## src/rtl/phy_fault_injector.sv

```systemverilog
// PCS/PHY tx fault injector: corrupt/garbage/strip-K/freeze/link-kill; optional PHY_FAULT_INJ_DISPARITY_EN.
// Latency: one register, input word of cycle t appears on the outputs in cycle t+1.
// Backpressure: none; one word per clock, requests during an injection or link kill are dropped.
module phy_fault_injector #(
  parameter logic [15:0] g_lfsr_seed   = 16'hACE1,
  parameter int          g_count_width = 16
) (
  input  logic                     clk_ref_i,
  input  logic                     rst_n_i,
  input  logic [15:0]              tx_data_i,
  input  logic [1:0]               tx_k_i,
  input  logic                     link_en_i,
  input  logic [15:0]              fault_type_i,
  input  logic                     fault_req_i,
  output logic                     fault_busy_o,
  output logic [15:0]              tx_data_o,
  output logic [1:0]               tx_k_o,
  output logic                     tx_enc_err_o,
  output logic [g_count_width-1:0] fault_cnt_o
`ifdef PHY_FAULT_INJ_DISPARITY_EN
  ,
  output logic                     tx_disparity_o
`endif
);

  typedef enum logic {S_IDLE, S_INJECT} state_t;

  localparam logic [15:0] c_seed = (g_lfsr_seed == 16'h0000) ? 16'hACE1 : g_lfsr_seed;
  localparam logic [g_count_width-1:0] c_one = {{(g_count_width-1){1'b0}}, 1'b1};

  state_t                   r_state;
  logic [2:0]               r_mode;
  logic [7:0]               r_rem;
  logic [15:0]              r_lfsr;
  logic [15:0]              r_frz_data;
  logic [1:0]               r_frz_k;
  logic [15:0]              r_data;
  logic [1:0]               r_k;
  logic                     r_err;
  logic                     r_busy;
  logic [g_count_width-1:0] r_cnt;

  logic [2:0]  w_req_mode;
  logic [7:0]  w_req_len;
  logic        w_start;
  logic        w_lfsr_fb;
  logic [15:0] w_data_nxt;
  logic [1:0]  w_k_nxt;
  logic        w_err_nxt;
  logic        w_unused_rsvd;

  assign w_req_mode    = fault_type_i[2:0];
  assign w_req_len     = fault_type_i[15:8];
  assign w_unused_rsvd = ^fault_type_i[7:3];
  assign w_lfsr_fb     = r_lfsr[0] ^ r_lfsr[2] ^ r_lfsr[3] ^ r_lfsr[5];
  assign w_start       = (r_state == S_IDLE) && fault_req_i && link_en_i &&
                         (w_req_mode >= 3'd1) && (w_req_mode <= 3'd4);

  always_comb begin
    w_data_nxt = tx_data_i;
    w_k_nxt    = tx_k_i;
    w_err_nxt  = 1'b0;
    if (!link_en_i) begin
      // 2'b11 on an all-zero word is never a legal K pair, so the far end sees a dead link
      w_data_nxt = 16'h0000;
      w_k_nxt    = 2'b11;
      w_err_nxt  = 1'b1;
    end else if (r_state == S_INJECT) begin
      w_err_nxt = 1'b1;
      case (r_mode)
        3'd1: w_data_nxt = tx_data_i ^ r_lfsr;
        3'd2: begin
          w_data_nxt = r_lfsr;
          w_k_nxt    = 2'b00;
        end
        3'd3: w_k_nxt = 2'b00;
        default: begin
          w_data_nxt = r_frz_data;
          w_k_nxt    = r_frz_k;
        end
      endcase
    end
  end

  always_ff @(posedge clk_ref_i or negedge rst_n_i) begin
    if (!rst_n_i) begin
      r_state    <= S_IDLE;
      r_mode     <= 3'd0;
      r_rem      <= 8'd0;
      r_lfsr     <= c_seed;
      r_frz_data <= 16'h0000;
      r_frz_k    <= 2'b00;
      r_data     <= 16'h0000;
      r_k        <= 2'b00;
      r_err      <= 1'b0;
      r_busy     <= 1'b0;
      r_cnt      <= '0;
    end else begin
      r_lfsr <= {w_lfsr_fb, r_lfsr[15:1]};
      r_data <= w_data_nxt;
      r_k    <= w_k_nxt;
      r_err  <= w_err_nxt;
      if (!link_en_i) begin
        // link kill aborts without counting
        r_state <= S_IDLE;
        r_busy  <= 1'b0;
        r_rem   <= 8'd0;
      end else begin
        case (r_state)
          S_IDLE: begin
            if (w_start) begin
              r_state    <= S_INJECT;
              r_busy     <= 1'b1;
              r_mode     <= w_req_mode;
              r_rem      <= (w_req_len == 8'd0) ? 8'd1 : w_req_len;
              r_frz_data <= tx_data_i;
              r_frz_k    <= tx_k_i;
            end
          end
          S_INJECT: begin
            r_rem <= r_rem - 8'd1;
            if (r_rem == 8'd1) begin
              r_state <= S_IDLE;
              r_busy  <= 1'b0;
              r_cnt   <= r_cnt + c_one;
            end
          end
          default: r_state <= S_IDLE;
        endcase
      end
    end
  end

  assign tx_data_o    = r_data;
  assign tx_k_o       = r_k;
  assign tx_enc_err_o = r_err;
  assign fault_busy_o = r_busy;
  assign fault_cnt_o  = r_cnt;

`ifdef PHY_FAULT_INJ_DISPARITY_EN
  // unbalanced 5b/6b data codes and 3b/4b codes, indexed by the EDCBA / HGF fields
  localparam logic [31:0] c_flip5 = 32'hE981_8117;
  localparam logic [7:0]  c_flip3 = 8'h91;

  logic r_disp;
  logic w_disp_nxt;

  function automatic logic f_flip(input logic [7:0] b, input logic k);
    if (k && (b[1:0] != 2'b00))
      return 1'b0;
    if (k)
      return 1'b1 ^ c_flip3[b[7:5]];
    return c_flip5[b[4:0]] ^ c_flip3[b[7:5]];
  endfunction

  assign w_disp_nxt = link_en_i ?
                      (r_disp ^ f_flip(w_data_nxt[15:8], w_k_nxt[1]) ^ f_flip(w_data_nxt[7:0], w_k_nxt[0])) :
                      1'b0;

  always_ff @(posedge clk_ref_i or negedge rst_n_i) begin
    if (!rst_n_i)
      r_disp <= 1'b0;
    else
      r_disp <= w_disp_nxt;
  end

  assign tx_disparity_o = r_disp;
`endif

endmodule

```

## config.mk

```make
export PLATFORM = ihp-sg13g2
export DESIGN_NAME = phy_fault_injector
export DESIGN_NICKNAME = d
export VERILOG_FILES = /design/src/rtl/phy_fault_injector.sv
export SDC_FILE = /design/constraint.sdc
export NUM_CORES = 1
export LEC_CHECK = 0
export ABC_AREA = 1
export BUFFER_PORTS_ARGS = -buffer_cell sg13g2_buf_2
export CAP_MARGIN = 10
export CORE_ASPECT_RATIO = 0.8
export CORE_MARGIN = 24
export CORE_UTILIZATION = 39
export CTS_BUF_LIST = sg13g2_buf_16
export DETAILED_ROUTE_END_ITERATION = 8
export HOLD_SLACK_MARGIN = 0.06
export MAX_ROUTING_LAYER = Metal4
export PLACE_DENSITY = 0.72
export SLEW_MARGIN = 10
export SYNTH_ARGS = -nofsm -noshare
export SYNTH_HDL_FRONTEND = slang
export SYNTH_SLANG_ARGS = --single-unit
```

## constraint.sdc

```tcl
create_clock -name clk_ref_i -period 1.2 [get_ports clk_ref_i]
set_input_delay 0.06 -clock clk_ref_i [delete_from_list [all_inputs] [get_ports clk_ref_i]]
set_output_delay 0.06 -clock clk_ref_i [all_outputs]
set_load 0.03 [all_outputs]
```

==> results of run 1 <==
==> per-layer routing <==
| metal | vias to the layer above | track usage [%] |
|---|---|---|
| Metal4 | 0 | 0.174 |
| Metal3 | 102 | 9.30 |
| Metal1 | 1731 | - |
| Metal5 | - | - |
| Metal2 | 1555 | 16.0 |
==> what timing repair did <==
item	4_1_cts	5_1_grt
pin swaps	2	11
hold endpoints to repair	12	0
setup buffers	2	12
setup endpoints to repair	2	48
hold buffers	11	0
gates resized for setup	1	25
==> power by group <==
group          switching [uW]  internal, uW  total, uW
logic                     624           378       1000
registers                95.2          4020       4110
clock network             918          2080       3000
total                    1640          6470       8110
==> kinds of logic after synthesis <==
kind of cell / synth area share [%]
XOR/XNOR: 3.38
flip-flops: 58.4
AND/OR/NAND/NOR: 12.4
multiplexers: 0.528
AO/OA/AOI/OAI: 18.8
buffers and inverters: 6.47
==> worst paths after layout <==
kind | from | end | slack [ns] | cells after the start
max reg2reg | fault_cnt_o[1] | fault_cnt_o[14] | -0.03 | 8
min | tx_k_i[0] | r_frz_k[0] | 0.07 | 2
max in group asynchronous | rst_n_i | fault_busy_o | 0.71 | 3
min reg2reg | r_lfsr[7] | r_lfsr[6] | 0.21 | 0
max | fault_cnt_o[1] | fault_cnt_o[14] | -0.03 | 8
min in group asynchronous | rst_n_i | r_lfsr[11] | 0.10 | 1
==> cells in the final DEF (no fill, tap or decap), drive strengths merged <==
master	n
a21o	17
a21oi	28
a221oi	3
a22oi	20
and2	1
and3	1
buf	158
dfrbpq	82
dlygate4sd3	11
inv	69
mux2	2
nand2	47
nand2b	7
nand3	12
nand4	3
nor2	7
nor2b	5
nor3	10
nor4	3
o21ai	62
xnor2	14
xor2	2
==> registers in the layout (all words and copies together) (netlist names) <==
register,cells
fault_busy_o,1
tx_data_o,16
tx_enc_err_o,1
r_frz_data,16
fault_cnt_o,16
r_lfsr,16
tx_k_o,2
r_state,1
r_frz_k,2
r_mode,3
r_rem,8
==> metrics by stage <==
stage	area [um2]	total power, uW	setup TNS (ns)	util [%]	hold WS, ns
after floorplan	6890	4690	0	-	0.147
after global placement	7850	5040	0	46.7	0.206
after global routing	9060	8400	-0.878	53.8	0.0689
after CTS	8900	8130	-0.0173	52.9	0.0614
after detailed placement	7850	5090	-0.0451	46.7	0.207
final	9060	8110	-0.0567	53.8	0.0744
==> worst reg2reg max path, stage delays in order, from the launching register on <==
cell and delay (ns):
dfrbpq_2 0.19, nand3_1 0.13, nor3_2 0.10, nand4_1 0.15, nor3_2 0.14, nand3_1 0.17, nor2b_2 0.10, nand3_1 0.09
nand2_1 0.05
==> cell type report <==
class | instances | area, um2 | area share, %
Clock inverter | 14 | 76.2 | 0.842
Clock buffer | 17 | 771 | 8.52
Inverter | 55 | 325 | 3.59
Timing Repair Buffer | 152 | 1410 | 15.5
Multi-Input combinational cell | 244 | 2450 | 27.0
Sequential cell | 82 | 4030 | 44.5
==> impl_metrics.env, run 1 <==
export IMPL_nets=590
export IMPL_wl_metal2_um=8110
export IMPL_ys_seq_area_share_pct=58.4
export IMPL_wl_metal3_um=6370
export IMPL_synth_area_per_cell_um2=17.3
export IMPL_syn_area_mm2=0.00688
export IMPL_leakagePower_uw=0.550
export IMPL_end_kind="flop"
export IMPL_drtAntennaViolNets=0
export IMPL_track_usage_pct=8.54
export IMPL_netlist_top_cells_count="82 x dfrbpq_1, 62 x o21ai_1, 47 x inv_1"
export IMPL_cts_buffers=17
export IMPL_drive_above_1_share_pct=25.7
export IMPL_dr_total_vias=3388
export IMPL_cp_data_arrival_time_ns=1.33
export IMPL_drv_fanout=1
export IMPL_synthTopCellsByArea="dfrbpq_1 58%, o21ai_1 8.2%, nand2_1 4.5%"
export IMPL_slowest_delay_ns=0.19
export IMPL_metal4WireLength_um=474
export IMPL_io_buffers=68
export IMPL_die_area_mm2=0.0328
export IMPL_cp_start_kind="flop"
export IMPL_cts_tree="done"
export IMPL_initial_core_util_pct=40.9
export IMPL_required_ns=1.30
export IMPL_dp_slack_ns=-0.0293
export IMPL_worst_path_max_delay_cell="dfrbpq_2"
export IMPL_cts_clk_slew_worst_paths_ns=0.02
export IMPL_synth_nets=435
export IMPL_fmax_mhz=811
export IMPL_post_route_period_util_pct=103
export IMPL_wl_per_cell_um=26.5
export IMPL_drv_cap=0
export IMPL_clkLatencyLatePin_ns=0.21
export IMPL_path_class="reg -> reg"
export IMPL_ir_drop_v=0.0160
export IMPL_yosysTopAreaCell="dfrbpq_1"
export IMPL_io_pin_count=74
export IMPL_final_cells=564
export IMPL_nFillCells=930
export IMPL_synthToLayoutAreaGrowth_pct=31.7
export IMPL_synthCells=397
export IMPL_post_synth_top_area_fraction_pct=58.4
export IMPL_routed_via_density=6.01
export IMPL_clockBufferDepth=2
export IMPL_place_inst=510
export IMPL_die_height_um=167
export IMPL_drt_pre_antenna_iters=5
export IMPL_crit_buf_inv=0
export IMPL_critical_path_top_delay_family="simple AND/OR/NAND/NOR gates"
export IMPL_synth_seq_cells=82
export IMPL_cp_cell_sequence="nand3_1 > nor3_2 > nand4_1 > nor3_2 > nand3_1 > nor2b_2 > nand3_1 > nand2_1"
export IMPL_fin_ws_ns=-0.0336
export IMPL_yosysWarnings=1
export IMPL_hold_viol_final=0
export IMPL_core_mm2=0.0168
export IMPL_post_route_min_period_ns=1.23
export IMPL_die_x_um=196
export IMPL_hp_class="in -> reg"
export IMPL_grt_max_degree=17
export IMPL_gp_congestion=0.640
export IMPL_ys_types=30
export IMPL_routed_wl_um=14900
export IMPL_antenna_found_initial=0
export IMPL_hpwl_um=11200
export IMPL_synthFlopType="dfrbpq_1"
export IMPL_top_layer="Metal4"
export IMPL_setup_viol=2
export IMPL_grt_pass1_vias=3486
export IMPL_cp_common_cell="nand3_1"
export IMPL_worst_path_max_fanout=4
export IMPL_drtIter0Drc=198
export IMPL_fin_skew_ns=0.00752
export IMPL_antenna_cells=0
export IMPL_tap_cells=0
export IMPL_status="complete, but fails checks"
export IMPL_grt_pass1_wl_um=23500
export IMPL_cellPowerDensity_mw_per_mm2=896
export IMPL_synth_most_common_cell="dfrbpq_1"
export IMPL_grt_overflow_total=0
export IMPL_cts_sink_count=82
export IMPL_tightest_slew_ns=0.239
export IMPL_drc=0
export IMPL_slew_limit_headroom_pct=90.5
export IMPL_root_buffer="buf_16"
export IMPL_violations="max-fanout violations, negative setup slack"
export IMPL_maxSlewViolCount=0
export IMPL_num_rows=30
export IMPL_grt_setup_unrepaired="yes"
export IMPL_htree_levels=4
Note: power is estimated with default switching activity, not from simulation.
==> run 2, diff against run 1 <==
- GPL_TIMING_DRIVEN: default -> 0
==> run 2 against run 1 <==
Effect of this change:
- the run still ends with max-fanout violations, negative setup slack unresolved
- sequential power barely moved
- largest cell class unchanged
- total power rose by 4.0%
- combinational power up 29%
- hold slack improved by 0.0013 ns
- worst setup slack got worse by 0.012 ns
- core utilization is 3.3 points higher
==> impl_metrics.env, run 2 (same netlist as run 1, synthesis figures left out) <==
export IMPL_post_route_min_period_ns=1.25
export IMPL_worstHoldPathCells=3
export IMPL_final_area_mm2=0.00960
export IMPL_die_area_mm2=0.0328
export IMPL_hold_viol_final=0
export IMPL_violations="max-fanout violations, negative setup slack"
export IMPL_grt_pass1_wl_um=26400
export IMPL_cp_start_kind="flop"
export IMPL_worst_path_max_fanout=3
export IMPL_path_class="reg -> reg"
export IMPL_fin_ws_ns=-0.0455
export IMPL_whs_ns=0.0757
export IMPL_post_route_period_util_pct=104
export IMPL_p_clk_share_pct=35.7
export IMPL_drtIter0Drc=313
export IMPL_synthToLayoutAreaGrowth_pct=39.7
export IMPL_end_kind="flop"
export IMPL_place_inst=495
export IMPL_drtAntennaViolNets=0
export IMPL_slowest_delay_ns=0.18
export IMPL_grt_max_degree=17
export IMPL_seq_power_share_pct=49.0
export IMPL_grt_setup_unrepaired="yes"
export IMPL_cts_buffers=17
export IMPL_postPlaceCellArea_mm2=0.00772
export IMPL_final_common_cell="buf_2"
export IMPL_root_buffer="buf_16"
export IMPL_switchingPower_uw=1790
export IMPL_num_rows=30
export IMPL_cts_sink_count=82
export IMPL_switching_share_pct=21.2
export IMPL_drc=0
export IMPL_htree_levels=4
export IMPL_fmax_mhz=803
export IMPL_drive_above_1_share_pct=27.1
export IMPL_initial_core_util_pct=40.9
export IMPL_nFillCells=849
export IMPL_grt_overflow_total=0
export IMPL_drv_cap=0
export IMPL_p_int_uw=6650
export IMPL_routed_wl_um=17600
export IMPL_critical_path_depth=9
export IMPL_antenna_cells=0
export IMPL_cts_tree="done"
export IMPL_drt_pre_antenna_iters=4
export IMPL_die_height_um=167
export IMPL_leakagePower_uw=0.535
export IMPL_reg2reg_depth=9
export IMPL_cts_clk_slew_worst_paths_ns=0.03
export IMPL_tap_cells=0
export IMPL_pwr_share_comb_pct=15.3
export IMPL_antenna_found_initial=0
export IMPL_core_mm2=0.0168
export IMPL_io_pin_count=74
export IMPL_gp_congestion=0.641
export IMPL_fin_skew_ns=0.0112
export IMPL_tightest_slew_ns=0.256
export IMPL_cp_data_arrival_time_ns=1.35
export IMPL_crit_buf_inv=0
export IMPL_ir_drop_v=0.00850
export IMPL_critical_path_top_delay_family="simple AND/OR/NAND/NOR gates"
export IMPL_setup_viol=6
export IMPL_wl_per_cell_um=29.1
export IMPL_cp_cell_sequence="nand3_1 > nor3_2 > nand4_1 > nor3_2 > nand3_1 > nor2b_2 > nand2_2 > nand2_2 > nand2_1"
export IMPL_die_x_um=196
export IMPL_hp_class="in -> reg"
export IMPL_slew_limit_headroom_pct=89.8
export IMPL_grt_pass1_vias=3682
export IMPL_worst_path_max_delay_cell="dfrbpq_2"
export IMPL_maxSlewViolCount=0
export IMPL_cellPowerDensity_mw_per_mm2=878
export IMPL_io_buffers=68
export IMPL_clockBufferDepth=2
export IMPL_drv_fanout=1
export IMPL_final_cells=605
export IMPL_nets=631
export IMPL_status="complete, but fails checks"
export IMPL_required_ns=1.30
export IMPL_clkLatencyLatePin_ns=0.21
export IMPL_routed_via_density=6.27
export IMPL_track_usage_pct=9.76
export IMPL_finalPower_uw=8440
export IMPL_layout_common_cells="82 x buf_2, 79 x buf_1, 69 x dfrbpq_1, 62 x o21ai_1, 56 x inv_1"
export IMPL_hpwl_um=12200
export IMPL_dr_total_vias=3791
export IMPL_dp_slack_ns=-0.535
==> run 2: cell count changes in the layout (fill, tap and decap cells not counted), sizes merged <==
cell,previous run,this run
buf,158,194
dlygate4sd3,11,16
==> run 2: layout make-up <==
class / instances / area [um2] / share of cell area [%]
timing repair buffer: 179 / 1760 / 18.3
multi-input combinational: 244 / 2470 / 25.7
sequential: 82 / 4040 / 42.1
buffer: 14 / 145 / 1.51
inverter: 55 / 341 / 3.55
clock inverter: 14 / 76.2 / 0.794
clock buffer: 17 / 771 / 8.03
==> run 2: metrics by stage <==
step / util (%) / setup TNS (ns)
after floorplan: - / 0
after global placement: 44.6 / -12.17
after detailed placement: 45.9 / -17.12
after CTS: 55.4 / -0.164
after global routing: 57.1 / -1.12
final: 57.1 / -0.207
==> run 2: tightest hold or removal path: stages <==
cell and delay, ns:
buf_2 0.06, inv_1 0.06, o21ai_1 0.07
==> run 2: routing by layer <==
| metal | vias up | share of wire (%) | wire (um) | track usage [%] |
|---|---|---|---|---|
| Metal1 | 1823 | - | - | - |
| Metal2 | 1784 | 51 | 9050 | 17.8 |
| Metal3 | 184 | 42 | 7410 | 10.7 |
| Metal4 | 0 | 6.5 | 1150 | 0.521 |
| Metal5 | - | 0 | 0 | - |
==> run 2: path summary, 6_finish.rpt <==
kind | from | to | slack, ns
worst min-delay path | tx_data_i[13] | r_frz_data[13] | 0.08
worst max-delay path | fault_cnt_o[1] | fault_cnt_o[14] | -0.05
max in group asynchronous | rst_n_i | tx_data_o[11] | 0.12
worst max register to register | fault_cnt_o[1] | fault_cnt_o[14] | -0.05
worst min register to register | r_lfsr[6] | r_lfsr[5] | 0.21
min in group asynchronous | rst_n_i | r_rem[5] | 0.25
==> run 2: power groups by stage <==
stage               clock network, uW  logic (uW)  registers (uW)
finish                           3010        1290            4130
global route                     3150        1410            4150
CTS                              3030        1160            4120
detailed placement                  0         950            4150
global placement                    0         853            4140
floorplan                           0         488            4200
==> run 2: timing repair <==
action	4_1_cts	5_1_grt
setup endpoints to repair	57	52
pin swaps	12	26
resized for setup	43	36
hold endpoints to repair	20	1
cloned	0	0
setup buffers	50	25
hold buffers	15	1
==> run 3, diff against run 2 <==
- BUFFER_PORTS_ARGS: -buffer_cell sg13g2_buf_2 -> default
- CORE_ASPECT_RATIO: 0.8 -> 1.5
- DONT_BUFFER_PORTS: default -> 1
- PLACE_DENSITY: 0.72 -> 0.67
==> run 3 against run 2 <==
Effect of this change:
- global-route usage is 0.66 points lower
- wire length is 9.9% lower
- maximum frequency is 8.6% lower
- critical path type unchanged
- the run still ends with max-fanout violations, negative setup slack unresolved
==> impl_metrics.env, run 3 (same netlist as run 1, synthesis figures left out) <==
export IMPL_routed_via_density=6.46
export IMPL_hold_viol_final=0
export IMPL_place_inst=413
export IMPL_wl_per_cell_um=31.1
export IMPL_path_class="reg -> reg"
export IMPL_final_area_mm2=0.00886
export IMPL_worst_path_max_fanout=5
export IMPL_root_buffer="buf_16"
export IMPL_status="complete, but fails checks"
export IMPL_ir_drop_v=0.0100
export IMPL_worst_path_max_delay_cell="dfrbpq_2"
export IMPL_post_route_period_util_pct=114
export IMPL_switchingPower_uw=1650
export IMPL_grt_overflow_total=0
export IMPL_drc=0
export IMPL_track_usage_pct=9.10
export IMPL_die_x_um=156
export IMPL_io_buffers=0
export IMPL_antenna_found_initial=0
export IMPL_violations="max-fanout violations, negative setup slack"
export IMPL_hpwl_um=10500
export IMPL_die_area_mm2=0.0329
export IMPL_drv_cap=0
export IMPL_fin_ws_ns=-0.163
export IMPL_hp_class="in -> reg"
export IMPL_die_height_um=211
export IMPL_drive_above_1_share_pct=17.6
export IMPL_cp_cell_sequence="nand3_1 > nor3_2 > nand4_1 > nor3_2 > nand4_1 > nor3_1 > nor2_1"
export IMPL_nets=535
export IMPL_antenna_cells=0
export IMPL_final_common_cell="dfrbpq_1"
export IMPL_drv_fanout=3
export IMPL_p_int_uw=6510
export IMPL_p_clk_share_pct=36.7
export IMPL_pwr_share_comb_pct=11.5
export IMPL_gp_congestion=0.632
export IMPL_slew_limit_headroom_pct=69.3
export IMPL_initial_core_util_pct=40.1
export IMPL_layout_common_cells="73 x dfrbpq_1, 62 x o21ai_1, 57 x inv_1, 40 x nand2_1, 35 x buf_1"
export IMPL_drtIter0Drc=208
export IMPL_final_util_pct=51.7
export IMPL_io_pin_count=74
export IMPL_num_rows=42
export IMPL_rrSetupSlack_ns=-0.16
export IMPL_tap_cells=0
export IMPL_drtAntennaViolNets=0
export IMPL_postPlaceCellArea_mm2=0.00700
export IMPL_crit_buf_inv=0
export IMPL_fmax_mhz=734
export IMPL_end_kind="flop"
export IMPL_slowest_delay_ns=0.26
export IMPL_htree_levels=4
export IMPL_required_ns=1.29
export IMPL_tightest_slew_ns=0.770
export IMPL_maxSlewViolCount=0
export IMPL_seq_power_share_pct=51.7
export IMPL_cp_start_kind="flop"
export IMPL_switching_share_pct=20.2
export IMPL_fin_skew_ns=0.00670
export IMPL_clkLatencyLatePin_ns=0.22
export IMPL_critical_path_top_delay_family="simple AND/OR/NAND/NOR gates"
export IMPL_synthToLayoutAreaGrowth_pct=28.8
export IMPL_setup_viol=9
export IMPL_drt_pre_antenna_iters=4
export IMPL_clockBufferDepth=2
export IMPL_dr_total_vias=3296
export IMPL_leakagePower_uw=0.582
export IMPL_post_route_min_period_ns=1.36
export IMPL_cp_data_arrival_time_ns=1.46
export IMPL_cts_buffers=17
export IMPL_grt_setup_unrepaired="yes"
export IMPL_core_mm2=0.0171
export IMPL_cts_sink_count=82
export IMPL_grt_max_degree=83
export IMPL_fin_setup_tns_ns=-0.674
export IMPL_cellPowerDensity_mw_per_mm2=921
export IMPL_cts_clk_slew_worst_paths_ns=0.02
export IMPL_final_cells=510
export IMPL_grt_pass1_wl_um=23500
export IMPL_routed_wl_um=15900
export IMPL_cts_tree="done"
export IMPL_grt_pass1_vias=3257
==> run 3: power groups by stage <==
stage                     combinational, uW  clock [uW]  sequential [uW]
after floorplan                         488           0             4200
after global placement                  630           0             4230
after detailed placement                693           0             4240
after CTS                               843        3020             4220
after global routing                   1040        3140             4250
final                                   943        3000             4220
==> run 3: layout make-up <==
cell class,instances,area [um2]
fill,959,8290
sequential,82,4030
multi-input combinational,244,2460
timing repair buffer,81,1030
clock buffer,17,771
inverter,55,330
buffer,16,154
clock inverter,15,81.6
==> run 3: routing by layer <==
metal / track usage, % / wire, um / vias up
Metal2: 18.0 / 8670 / 1550
Metal4: 0.150 / 832 / 0
Metal3: 9.16 / 6360 / 120
Metal1: - / - / 1626
Metal5: - / 0 / -
==> run 3: through the flow <==
stage	worst slack [ns]	hold slack, ns	total power (uW)
after CTS	-0.0990	-0.0101	8080
after global placement	-0.247	0.164	4860
final	-0.163	0.0900	8160
after detailed placement	-0.440	0.154	4940
after floorplan	0.0177	0.147	4690
after global routing	-0.254	0.0894	8420
==> run 3: worst paths after layout <==
path,from,cells after the start,endpoint
setup / recovery,fault_cnt_o[0],7,fault_cnt_o[15]
hold / removal,link_en_i,4,r_rem[6]
max in group asynchronous,rst_n_i,1,r_rem[0]
min in group asynchronous,rst_n_i,2,tx_data_o[12]
hold reg to reg,r_lfsr[7],0,r_lfsr[6]
setup reg to reg,fault_cnt_o[0],7,fault_cnt_o[15]
==> run 3: tightest hold or removal path, stage by stage <==
cell	delay, ns
nand2_2	0.04
nor4_1	0.06
a21oi_1	0.05
o21ai_1	0.05
==> run 3: what timing repair did <==
item / CTS / global route
gates resized for setup: 29 / 31
gates cloned: 0 / 0
endpoints found under the hold margin: 92 / 28
pin swaps: 7 / 14
hold buffers: 30 / 3
setup buffers: 27 / 10
setup endpoints to repair: 57 / 51
